===== config.mk =====
export PLATFORM = asap7
export DESIGN_NAME = rr_arb8
export DESIGN_NICKNAME = d
export VERILOG_FILES = /design/src/rtl/rr_arb8.sv
export SDC_FILE = /design/constraint.sdc
export NUM_CORES = 1
export LEC_CHECK = 0
export BUFFER_PORTS_ARGS = -buffer_cell BUFx4_ASAP7_75t_R
export CORE_MARGIN = 1.2
export CORE_UTILIZATION = 45
export CORNER = WC
export CTS_CLUSTER_DIAMETER = 50
export DETAILED_ROUTE_END_ITERATION = 16
export PLACE_DENSITY_LB_ADDON = 0.25
export SLEW_MARGIN = 20
export SYNTH_ARGS = -nofsm -noshare
export SYNTH_HDL_FRONTEND = slang
export SYNTH_SLANG_ARGS = --single-unit

===== constraint.sdc =====
# times in ps, capacitances in fF
create_clock -name clk -period 560 [get_ports clk]
set_input_delay 0 -clock clk [delete_from_list [all_inputs] [get_ports clk]]
set_output_delay 0 -clock clk [all_outputs]
set_load 0.5 [all_outputs]

===== src/rtl/rr_arb8.sv =====
// rr_arb8 -- 8-way round-robin arbiter with a registered grant.
//
// A grant is held until the owner strobes done, drops its request, the
// arbiter is disabled, or the grant has been valid for MAX_HOLD cycles.
// After each release the round-robin pointer moves to the slot after the
// released owner. At least one idle cycle always separates two grants.
//
// Ports:
//   clk      rising-edge clock
//   rst      synchronous reset, active-high
//   en       arbiter enable
//   req      [7:0] request vector, bit k = requester k
//   done     owner release strobe (looked at only while a grant is held)
//   gnt      [7:0] registered one-hot grant, zero when idle
//   gnt_idx  [2:0] binary index of the granted requester (bit k -> 3'dk)
//   valid    high while a grant is held
//   tout     one-cycle pulse after a release caused only by the hold limit
module rr_arb8 #(
  parameter int MAX_HOLD = 15  // 1..15; 0 disables the hold limit
) (
  input  logic       clk,
  input  logic       rst,
  input  logic       en,
  input  logic [7:0] req,
  input  logic       done,
  output logic [7:0] gnt,
  output logic [2:0] gnt_idx,
  output logic       valid,
  output logic       tout
);

  typedef enum logic {IDLE = 1'b0, BUSY = 1'b1} state_e;

  localparam logic [3:0] HOLD_LIM = 4'(MAX_HOLD);

  state_e     state_q, state_d;
  logic [7:0] gnt_q, gnt_d;
  logic [2:0] idx_q, idx_d;
  logic [2:0] ptr_q, ptr_d;
  logic [3:0] hcnt_q, hcnt_d;
  logic       tout_q, tout_d;

  // Winner search: first set request starting at ptr and wrapping.
  logic [2:0] win_idx;
  logic       win_vld;

  always_comb begin
    win_idx = 3'd0;
    win_vld = 1'b0;
    for (int i = 0; i < 8; i++) begin
      if (!win_vld && req[3'(ptr_q + 3'(i))]) begin
        win_idx = 3'(ptr_q + 3'(i));
        win_vld = 1'b1;
      end
    end
  end

  // Release causes while BUSY. The "soft" causes suppress tout.
  logic soft_rel, limit_hit;
  assign soft_rel  = done | ~req[idx_q] | ~en;
  assign limit_hit = (HOLD_LIM != 4'd0) && (hcnt_q == HOLD_LIM);

  always_comb begin
    state_d = state_q;
    gnt_d   = gnt_q;
    idx_d   = idx_q;
    ptr_d   = ptr_q;
    hcnt_d  = hcnt_q;
    tout_d  = 1'b0;
    unique case (state_q)
      IDLE: begin
        if (en && win_vld) begin
          gnt_d   = 8'h01 << win_idx;
          idx_d   = win_idx;
          hcnt_d  = 4'd1;
          state_d = BUSY;
        end
      end
      BUSY: begin
        if (soft_rel || limit_hit) begin
          gnt_d   = 8'h00;
          ptr_d   = idx_q + 3'd1;  // wraps 7 -> 0
          hcnt_d  = 4'd0;
          tout_d  = limit_hit & ~soft_rel;
          state_d = IDLE;
        end else if (hcnt_q != 4'd15) begin
          hcnt_d = hcnt_q + 4'd1;  // saturates when the limit is disabled
        end
      end
      default: state_d = IDLE;
    endcase
  end

  always_ff @(posedge clk) begin
    if (rst) begin
      state_q <= IDLE;
      gnt_q   <= 8'h00;
      idx_q   <= 3'd0;
      ptr_q   <= 3'd0;
      hcnt_q  <= 4'd0;
      tout_q  <= 1'b0;
    end else begin
      state_q <= state_d;
      gnt_q   <= gnt_d;
      idx_q   <= idx_d;
      ptr_q   <= ptr_d;
      hcnt_q  <= hcnt_d;
      tout_q  <= tout_d;
    end
  end

  assign gnt     = gnt_q;
  assign gnt_idx = idx_q;
  assign valid   = (state_q == BUSY);
  assign tout    = tout_q;

endmodule


# [Word-level counts from Yosys, hierarchy flattened]
# Cells that the tools add are included.
[word_totals] wordCells=103 regBits=20 output_inout_bits=13 in_bits=12
[op_classes] mux=44 n_addsub=9 eq_ne=5 bitwise=8 n_shift=1 magnitude_cmp=9 n_reduce_logical=21
[op_table] op="$lt A3 B4 Y1 const B" n=9
[op_table] op="$bmux W1 S3" n=9
[op_table] op="$mux W3" n=8
[op_table] op="$mux W1" n=19
[op_table] op="$mux W8" n=2
[op_table] op="$pmux W8 S2" n=1
[op_table] op="$add A3 B3 Y3 const B" n=4
[op_table] op="$mux W4" n=3
[op_table] op="$logic_and A1 B1 Y1" n=8
[op_table] op="$pmux W4 S2" n=1
[op_table] op="$reduce_and A2 Y1" n=4
[op_table] op="$shl A1 B3 Y8 const A" n=1
[op_table] op="$logic_not A1 Y1" n=7
[op_table] op="$add A3 B1 Y3 const B" n=2
[op_table] op="$add A3 B2 Y3 const B" n=2
[op_table] op="$not A1 Y1" n=5
[op_table] op="$add A4 B1 Y4 const B" n=1
[op_table] op="$eq A4 B4 Y1 const B" n=1
[op_table] op="$ne A4 B4 Y1 const B" n=1
[op_table] op="$ne A3 B1 Y1 const B" n=1
[op_table] op="$reduce_or A3 Y1" n=1
[op_table] op="$ne A2 B1 Y1 const B" n=1
[op_table] op="$ne A2 B2 Y1 const B" n=1
[op_table] op="$or A1 B1 Y1" n=2
[op_table] op="3 further kinds" n=3

# [Longest topological paths before layout]
# Gate-level depths: netlist of the first run.
[depth] ltp_word=27 depth_mapped=12 ltp_nobuf=8

# [Least setup slack after synthesis of the first run]
# OpenSTA, ideal clock, no wires.
[synth_path] path_kind="reg-to-reg" from="register ptr_q[1]" to="register idx_q[0], in the netlist gnt_idx[0]" stages_incl_launch_ff=12 setup_time_ps=7.9 path_buffers=3 required_time_ps=552.1 setup_slack_ps=-22.6 arrival_ps=574.6 period_less_slack_ps=582.6 path_cell_list="DFFHQNx1 > BUFx12f > NAND2x1 > XNOR2x2 > OR3x1 > AND4x1 > AND5x1 > OR3x1 > BUFx6f > AO21x1 > OA211x2 > BUFx6f"
[synth_via] elab_chain_cells=26 elab_cells_between_ends=55 cone_classes="add/sub: 7; mux: 32; reduce/logical: 16"
[synth_rtl] element="start: declaration" line="39" source="logic [2:0] ptr_q, ptr_d;"
[synth_rtl] element="start signal: assignment" line="106" source="ptr_q <= ptr_d;"
[synth_rtl] element="parallel branches: the longest is 26 deep, another holds $add A3 B1 Y3"
[synth_rtl] element="end signal: assignment" line="105" source="idx_q <= idx_d;"
[synth_rtl] element="end: declaration" line="38" source="logic [2:0] idx_q, idx_d;"
# Parallel ways; which one is timed is not known. The select of a mux whose other input is x is not followed.
# A chain may end at the register's enable or synchronous reset.

# [Final worst setup path of the first run]
[layout_path] from="register ptr_q[1]" to="register gnt_q[2], in the netlist gnt[2]"
[layout_via] elab_chain_cells=27 elab_cells_between_ends=59 cone_classes="add/sub: 7; eq/ne: 1; shift: 1; mux: 34; reduce/logical: 16"
[layout_rtl] element="parallel branches: the longest is 27 deep, another holds $add A3 B1 Y3"
[layout_rtl] element="end signal: assignment" line="104" source="gnt_q <= gnt_d;"
[layout_rtl] element="end: declaration" line="37" source="logic [7:0] gnt_q, gnt_d;"
# Parallel ways; which one is timed is not known. The select of a mux whose other input is x is not followed.

==> impl_metrics.toml, run 1 <==
[die]
num_rows = 29
die_y_um = 10.61
initial_cell_density_of_the_core = 0.4750
boundaryPins = 25
die_area_um2 = 112.6
die_width_um = 10.61
core_um2 = 63.85

[placed_design]
detailedPlacementHpwl_um = 525.4
detailedPlace.worstSlack_ps = -23.06
portBuffers = 24
post-place-cells = 359
routabilityCongestion = 0.5626

[routing]
dr_wl_m3_um = 306
m2_wl_um = 260
drt-initial-drc-count = 105
wl_m4_um = 44
vias = 2509
drc_violation_count_after_routing = 0
route.antenna.remaining_nets = 0
drt-vias-per-instance = 6.799
drt_pass1_iterations = 4
dr.max_layer_used = "M5"
routed_wire_length_per_instance_um = 1.707
postRouteWirelength_um = 630

[timing]
max_freq_mhz = 1708
postLayoutSetupSlackWorst_ps = -25.55
max-slew-margin-rel = 0.5979
setup_tns_ps = -251.5
hold_viol_final = 0
setup_viol = 12
timing.final.max_slew_violations = 0
worst_slew_pin_slew_ps = 128.7
clock-skew-final_ps = 6.764
rsz0062_at_grt = "yes"
timing.final.crit_period_ps = 585.6
layout_worst_path_cycle_share = 1.046

[critical_path]
critical_path.cell_chain = "BUFx3, OR2x6, XNOR2x2, OR3x1, OA211x2, AND5x1, OR4x1, AOI22x1, AO32x1"
worstPathMaxFanout = 6
crit_path_top_delay_cell = "DFFHQNx2_ASAP7_75t_R"
start_kind = "flip-flop"
regToRegStartpoint = "ptr_q[1]$_SDFFE_PP0P_"
worst-r2r-setup-slack_ps = -26
worst_ep_arrival_time_ps = 636
slowest_delay_ps = 116
cp.required_ps = 610
worstSetupStartpoint = "ptr_q[1]$_SDFFE_PP0P_"
critPathKind = "flip-flop to flip-flop"
end_kind = "flip-flop"

[clock_network]
cts_num_sinks = 20
cts_made_buffers = 3
clock_tree.root_cell = "BUFx2_ASAP7_75t_R"
clk_latency_ps = 71
number_of_h_tree_branching_levels = 1
cts.reportedPaths.clkPinSlew_ps = 55
tritoncts = "done"
ctsLongestPathBuffers = 2

[synthesis]
syn_inst = 258
sequential_area_share_after_synthesis = 0.1923
avgSynthCellArea_um2 = 0.1175
synth.net_count = 270
netlist.top_cell.by_area = "DFFHQNx1_ASAP7_75t_R"
synth_top_area_share = 0.1923
synth.top_cells.by_area = "DFFHQNx1_ASAP7_75t_R 19%, OA211x2_ASAP7_75t_R 8.8%, AND2x2_ASAP7_75t_R 5.8%, NAND2x1_ASAP7_75t_R 5.8%, OA21x2_ASAP7_75t_R 4.7%"
synth.top_cells.by_count = "29 x INVx1_ASAP7_75t_R, 23 x OA211x2_ASAP7_75t_R, 20 x AND2x2_ASAP7_75t_R, 20 x DFFHQNx1_ASAP7_75t_R, 20 x NAND2x1_ASAP7_75t_R"
synth_cell_type_count = 38
postSynthRegisterBits = 20
synthesis.yosys.warnings = 1
asyncSetResetFlopFracSynth = 0
synth_ff_type = "DFFHQNx1_ASAP7_75t_R"
syn-cell-area_um2 = 30.33
post-synth-top-count-cell = "INVx1_ASAP7_75t_R"

[run_status]
violations = "negative setup slack"
run_status = "finished, violations left"

[global_routing]
grt_max_degree = 29
grt_overflow_total = 0
first_global_vias = 2275
grt_first_pass_wirelength_um = 1029
groute.usage.overall = 0.06937

[min_path]
kind_of_path_behind_the_tightest_hold_check = "input port to flip-flop"
worstHoldStart = "done"

[final_layout]
fin_nets = 324
final_layout_size_suffix_gt1_frac = 0.5209
antenna_cells_inserted = 0
fillerInstances = 350
stdcell_count = 369
final_util = 0.5736
synth_to_layout_area_growth_pct = 20.77

[power_and_ir_drop]
leakage_nw = 457.2
max-vdd-ir-drop_v = 0.001210
power-per-cell-area_nw_per_um2 = 4167

[job]
timing.max_cap.violations = 0
-- final cells by class --
| class | count | area (µm²) | area share |
|---|---|---|---|
| clock buffers | 3 | 0.2187 | 0.005971 |
| clock inverters | 1 | 0.07290 | 0.001990 |
| inverters | 32 | 1.458 | 0.03981 |
| multi-input cells | 182 | 20.89 | 0.5705 |
| flip-flops and latches | 20 | 5.847 | 0.1596 |
| well taps | 58 | 1.691 | 0.04618 |
| repair buffers | 73 | 6.444 | 0.1760 |
-- registers in the layout (all words and copies together), names as in the netlist --
name / count
gnt: 8
gnt_idx: 3
hcnt_q: 4
ptr_q: 3
tout: 1
valid: 1
-- report_power, final --
| part | total [W] | switching, W | internal (W) |
|---|---|---|---|
| clock network | 0.0000156 | 0.0000107 | 0.00000496 |
| logic | 0.0000965 | 0.0000454 | 0.0000507 |
| registers | 0.0000405 | 0.00000276 | 0.0000377 |
-- cell usage in the layout (no fill, tap or decap), drive strengths merged --
master,count
AOI211,6
OA31,1
AOI221,1
AND3,8
AO211,4
AO21,7
AOI22,5
OA22,2
BUF,76
OA21,14
OAI22,1
OR4,3
XNOR2,5
OR3,14
OAI21,2
AND5,3
OR2,4
XOR2,2
DFFHQN,20
AO32,10
AO33,1
AO22,6
AOI21,2
NOR2,6
NOR3,6
AND2,20
AND4,4
INV,33
OA211,23
NAND2,22
-- path summary, 6_finish.rpt --
path,endpoint,depth (start not counted)
setup / recovery,gnt[2]$_SDFFE_PP0P_,9
hold / removal,hcnt_q[0]$_SDFFE_PP0P_,4
setup reg to reg,gnt[2]$_SDFFE_PP0P_,9
hold reg to reg,gnt[4]$_SDFFE_PP0P_,2
-- what timing repair did --
item                                    in CTS  in global routing
hold buffers                                 3                  0
endpoints found under the setup margin      12                 14
pin swaps                                    2                  1
endpoints found under the hold margin        5                  0
gates resized for setup                      2                  1
setup buffers                                2                  1
-- routing by layer --
layer  vias to the layer above  GRT usage
M5                           0    0.01571
M7                           -          0
M2                        1370     0.1632
M1                        1032          -
M4                          20    0.01660
M6                           0          0
M3                          87     0.1389
-- logic make-up (layout without fill, tap and decap cells) --
group,count (synthesis),after routing,synth area share
and+or+nand+nor,90,90,0.2870
AOI/OAI and AO/OA,85,85,0.3582
buffers and inverters,56,109,0.1255
DFF,20,20,0.1923
xor gates and xnor gates,7,7,0.03702
-- critical path: cells and delay by family (launching register included) --
kind | cells | cell delay, ps
compound gates | 3 | 145
simple gates | 4 | 214
xor+xnor | 1 | 45
flops | 1 | 116
buf+inv | 1 | 43
-- per-stage QoR --
step	power, W	area [µm²]	hold WS, ps
after floorplan	0.0001173	30.55	-6.997
after global placement	0.0001363	35.76	33.92
after detailed placement	0.0001365	35.76	32.60
after CTS	0.0001524	36.49	1.185
after global routing	0.0001589	36.63	3.371
final	0.0001526	36.63	2.554
Note: power is estimated with default switching activity, not from simulation.
==> run 2, diff against run 1 <==
--- a/config.mk
+++ b/config.mk
@@ -11,6 +11,7 @@
 export CORNER = WC
 export CTS_CLUSTER_DIAMETER = 50
 export DETAILED_ROUTE_END_ITERATION = 16
+export MAX_ROUTING_LAYER = M5
 export PLACE_DENSITY_LB_ADDON = 0.25
 export SLEW_MARGIN = 20
 export SYNTH_ARGS = -nofsm -noshare
==> impl_metrics.toml, run 2 (same netlist as run 1, synthesis figures left out) <==
[critical_path]
worst_ep_arrival_time_ps = 634
start_kind = "flip-flop"
worstPathMaxFanout = 28
end_kind = "flip-flop"
critPathKind = "flip-flop to flip-flop"
cp.required_ps = 611

[routing]
drt_pass1_iterations = 4
postRouteWirelength_um = 641
dr_wl_m3_um = 312
drt-initial-drc-count = 82
vias = 2501
drc_violation_count_after_routing = 0
route.antenna.remaining_nets = 0
routed_wire_length_per_instance_um = 1.742
m2_wl_um = 262
drt-vias-per-instance = 6.796
wl_m4_um = 47

[clock_network]
ctsLongestPathBuffers = 2
cts_made_buffers = 3
clk_latency_ps = 71
tritoncts = "done"
clock_tree.root_cell = "BUFx2_ASAP7_75t_R"
number_of_h_tree_branching_levels = 1
cts.reportedPaths.clkPinSlew_ps = 57
cts_num_sinks = 20

[die]
boundaryPins = 25
die_area_um2 = 112.6
core_um2 = 63.85
die_y_um = 10.61
initial_cell_density_of_the_core = 0.4750
die_width_um = 10.61
num_rows = 29

[job]
timing.max_cap.violations = 0

[global_routing]
grt_max_degree = 29
grt_overflow_total = 0
grt_first_pass_wirelength_um = 1073
groute.usage.overall = 0.09398
first_global_vias = 2298

[run_status]
violations = "negative setup slack"
run_status = "finished, violations left"

[final_layout]
final_layout_size_suffix_gt1_frac = 0.5290
max_ffs_per_register = 8
antenna_cells_inserted = 0
fillerInstances = 377
layout.cells.most_common = "BUFx2_ASAP7_75t_R"
fin_nets = 323
mostFrequentLayoutCells = "40 x BUFx2_ASAP7_75t_R, 29 x INVx1_ASAP7_75t_R, 24 x BUFx4_ASAP7_75t_R, 23 x OA211x2_ASAP7_75t_R, 20 x AND2x2_ASAP7_75t_R"
stdcell_count = 368
synth_to_layout_area_growth_pct = 21.78

[placed_design]
detailedPlacementHpwl_um = 531
post-place-cells = 359
portBuffers = 24
routabilityCongestion = 0.6301

[power_and_ir_drop]
max-vdd-ir-drop_v = 0.001098
post-layout-total-power_w = 0.0001539
power-per-cell-area_nw_per_um2 = 4167
leakage_nw = 461.0

[timing]
max_freq_mhz = 1716
timing.final.crit_period_ps = 582.8
layout_worst_path_cycle_share = 1.041
timing.final.max_slew_violations = 0
max-slew-margin-rel = 0.5878
setup_viol = 12
worst_slew_pin_slew_ps = 131.9
hold_ws_ps = 0.9209
clock-skew-final_ps = 6.311
setup_tns_ps = -219.1
postLayoutSetupSlackWorst_ps = -22.81
rsz0062_at_grt = "yes"
hold_viol_final = 0

[min_path]
kind_of_path_behind_the_tightest_hold_check = "input port to flip-flop"
==> run 2: cell count changes in the layout (fill, tap and decap cells not counted), sizes merged <==
cell and delta:
BUF -1
==> run 2: final cells by class <==
type / instances / area, µm² / share of cell area
multi-input combinational: 182 / 21.18 / 0.5736
timing repair buffer: 72 / 6.459 / 0.1749
sequential: 20 / 5.847 / 0.1583
tap: 58 / 1.691 / 0.04580
inverter: 32 / 1.458 / 0.03948
clock buffer: 3 / 0.2187 / 0.005922
clock inverter: 1 / 0.07290 / 0.001974
==> run 2: layer usage <==
layer | vias to the layer above | track usage | share of wire
M1 | 1030 | - | -
M2 | 1336 | 0.1743 | 0.41
M3 | 115 | 0.1430 | 0.49
M4 | 20 | 0.01516 | 0.073
M5 | 0 | 0.01609 | 0.028
M6 | 0 | - | 0
M7 | - | - | 0
==> run 2: stage by stage <==
step	setup WS, ps	instance area (µm²)	utilization
2_1_floorplan	-17.64	30.55	-
3_3_place_gp	-16.26	35.76	0.5602
3_5_place_dp	-21.17	35.76	0.5602
4_1_cts	-18.48	36.87	0.5775
5_1_grt	-35.41	36.93	0.5784
6_report	-22.81	36.93	0.5784
==> run 2: timing repair <==
item / CTS / global route
hold endpoints to repair: 5 / 0
hold buffers: 3 / 0
setup endpoints to repair: 12 / 14
gates resized for setup: 7 / 1
pin swaps: 12 / 2
setup buffers: 2 / 0
==> run 2: report_power, final <==
| group | switching [W] | total [W] | internal, W |
|---|---|---|---|
| Clock | 0.0000109 | 0.0000159 | 0.00000497 |
| Combinational | 0.0000462 | 0.0000975 | 0.0000508 |
| Sequential | 0.00000282 | 0.0000406 | 0.0000377 |
| Total | 0.0000600 | 0.000154 | 0.0000935 |
==> run 2: critical path, stage by stage, from the launching register on <==
cell and delay, ps:
DFFHQNx2_ASAP7_75t_R 119, BUFx12f_ASAP7_75t_R 47, AND2x2_ASAP7_75t_R 46, AOI211x1_ASAP7_75t_R 29, OR3x1_ASAP7_75t_R 35, AND4x2_ASAP7_75t_R 69, AND5x2_ASAP7_75t_R 71, OA21x2_ASAP7_75t_R 45
OA21x2_ASAP7_75t_R 48, AO32x1_ASAP7_75t_R 44
==> run 2: worst paths after layout <==
kind | startpoint | endpoint | slack (ps) | depth (start not counted)
setup / recovery | ptr_q[1]$_SDFFE_PP0P_ | gnt[1]$_SDFFE_PP0P_ | -23 | 9
hold / removal | done | hcnt_q[0]$_SDFFE_PP0P_ | 0.9 | 4
setup reg to reg | ptr_q[1]$_SDFFE_PP0P_ | gnt[1]$_SDFFE_PP0P_ | -23 | 9
hold reg to reg | gnt[4]$_SDFFE_PP0P_ | gnt[4]$_SDFFE_PP0P_ | 93 | 2
==> run 3, diff against run 2 <==
--- a/config.mk
+++ b/config.mk
@@ -5,12 +5,12 @@
 export SDC_FILE = /design/constraint.sdc
 export NUM_CORES = 1
 export LEC_CHECK = 0
-export BUFFER_PORTS_ARGS = -buffer_cell BUFx4_ASAP7_75t_R
 export CORE_MARGIN = 1.2
 export CORE_UTILIZATION = 45
 export CORNER = WC
 export CTS_CLUSTER_DIAMETER = 50
 export DETAILED_ROUTE_END_ITERATION = 16
+export DONT_BUFFER_PORTS = 1
 export MAX_ROUTING_LAYER = M5
 export PLACE_DENSITY_LB_ADDON = 0.25
 export SLEW_MARGIN = 20
==> impl_metrics.toml, run 3 (same netlist as run 1, synthesis figures left out) <==
[timing]
rsz0062_at_grt = "yes"
clock-skew-final_ps = 7.287
timing.final.crit_period_ps = 577.6
worst_slew_pin_slew_ps = 124.7
layout_worst_path_cycle_share = 1.031
postLayoutSetupSlackWorst_ps = -17.59
max-slew-margin-rel = 0.6103
timing.final.max_slew_violations = 0
max_freq_mhz = 1731
hold_viol_final = 0
setup_viol = 12

[die]
die_area_um2 = 112.6
num_rows = 29
core_um2 = 63.85
die_y_um = 10.61
initial_cell_density_of_the_core = 0.4750
boundaryPins = 25
die_width_um = 10.61

[final_layout]
antenna_cells_inserted = 0
fillerInstances = 350
max_ffs_per_register = 8
final_cell_area_um2 = 35.28
mostFrequentLayoutCells = "53 x BUFx2_ASAP7_75t_R, 29 x INVx1_ASAP7_75t_R, 23 x OA211x2_ASAP7_75t_R"
final_layout_size_suffix_gt1_frac = 0.5067
fin_nets = 313
synth_to_layout_area_growth_pct = 16.35
layout.cells.most_common = "BUFx2_ASAP7_75t_R"

[critical_path]
cp.required_ps = 612
crit_path_top_delay_cell = "DFFHQNx2_ASAP7_75t_R"
worst_ep_arrival_time_ps = 630
worstSetupStartpoint = "ptr_q[1]$_SDFFE_PP0P_"
slowest_delay_ps = 119
critPathKind = "flip-flop to flip-flop"
start_kind = "flip-flop"
worstPathMaxFanout = 6
regToRegStartpoint = "ptr_q[1]$_SDFFE_PP0P_"
end_kind = "flip-flop"
critical_path.cell_chain = "BUFx6f, OR2x6, XNOR2x2, OR3x1, OA211x2, AND5x2, OR3x2, NOR3x1, AO32x1"

[clock_network]
cts_made_buffers = 3
clock_tree.root_cell = "BUFx2_ASAP7_75t_R"
cts_num_sinks = 20
clk_latency_ps = 71
tritoncts = "done"
cts.reportedPaths.clkPinSlew_ps = 55
number_of_h_tree_branching_levels = 1
ctsLongestPathBuffers = 2

[routing]
route.antenna.remaining_nets = 0
drt-vias-per-instance = 6.897
routed_wire_length_per_instance_um = 1.824
vias = 2469
drt-initial-drc-count = 59
drt_pass1_iterations = 4
postRouteWirelength_um = 653
drc_violation_count_after_routing = 0

[power_and_ir_drop]
max-vdd-ir-drop_v = 0.001200
post-layout-total-power_w = 0.0001511
power-per-cell-area_nw_per_um2 = 4282
leakage_nw = 411.1

[global_routing]
groute.usage.overall = 0.09371
grt_first_pass_wirelength_um = 1055
first_global_vias = 2194
grt_max_degree = 31
grt_overflow_total = 0

[run_status]
run_status = "finished, violations left"
violations = "negative setup slack"

[min_path]
kind_of_path_behind_the_tightest_hold_check = "input port to flip-flop"
worstHoldStart = "en"

[placed_design]
detailedPlacementHpwl_um = 536.5
dpl_cell_area_um2 = 33.84
portBuffers = 0
routabilityCongestion = 0.6165

[job]
timing.max_cap.violations = 0
==> run 3: cell types whose count changed in the layout (fill, tap and decap cells not counted), sizes merged <==
cell	delta
BUF	-10
==> run 3: report_power, final <==
part | switching, W | internal, W
Clock | 0.0000110 | 0.00000496
Combinational | 0.0000448 | 0.0000494
Sequential | 0.00000282 | 0.0000377
Total | 0.0000586 | 0.0000921
==> run 3: final cells by class <==
class	count	area (µm²)	area share
repair buffers	62	4.986	0.1413
well taps	58	1.691	0.04793
flip-flops and latches	20	5.847	0.1657
multi-input cells	182	21.01	0.5955
inverters	32	1.458	0.04132
clock inverters	1	0.07290	0.002066
clock buffers	3	0.2187	0.006198
==> run 3: worst paths after layout <==
check | endpoint | slack (ps) | cells past startpoint
setup / recovery | gnt[1]$_SDFFE_PP0P_ | -18 | 9
hold / removal | valid$_SDFF_PP0_ | 8 | 4
setup reg to reg | gnt[1]$_SDFFE_PP0P_ | -18 | 9
hold reg to reg | gnt[4]$_SDFFE_PP0P_ | 95 | 2
==> run 3: critical path: cells and delay by family, from the launching register on <==
kind | cells | cell delay (ps)
AOI/OAI and AO/OA | 2 | 109
xor gates and xnor gates | 1 | 47
and+or+nand+nor | 5 | 242
buffers and inverters | 1 | 39
DFF | 1 | 119
==> run 3: repair_timing <==
item | CTS | global route
endpoints found under the setup margin | 12 | 14
pin swaps | 7 | 3
endpoints found under the hold margin | 11 | 0
setup buffers | 2 | 0
hold buffers | 9 | 0
gates resized for setup | 8 | 0
==> run 3: metal layers <==
metal | GRT usage | share of wire | up-vias | routed length [µm]
M7 | - | 0 | - | 0
M4 | 0.01985 | 0.084 | 13 | 55
M2 | 0.1644 | 0.39 | 1341 | 256
M3 | 0.1483 | 0.49 | 105 | 322
M6 | - | 0 | 0 | 0
M1 | - | - | 1010 | -
M5 | 0.01459 | 0.028 | 0 | 18
==> run 3: metrics by stage <==
step	util	worst slack [ps]	hold WS (ps)	instances	TNS (ps)
6_report	0.5526	-17.59	7.977	358	-166.7
3_5_place_dp	0.5300	-21.40	-6.023	343	-172.0
5_1_grt	0.5526	-33.66	9.505	358	-358.3
4_1_cts	0.5526	-16.14	6.379	358	-149.1
3_3_place_gp	0.5300	-13.75	-6.152	343	-128.1
2_1_floorplan	-	-17.64	-6.997	258	-93.98
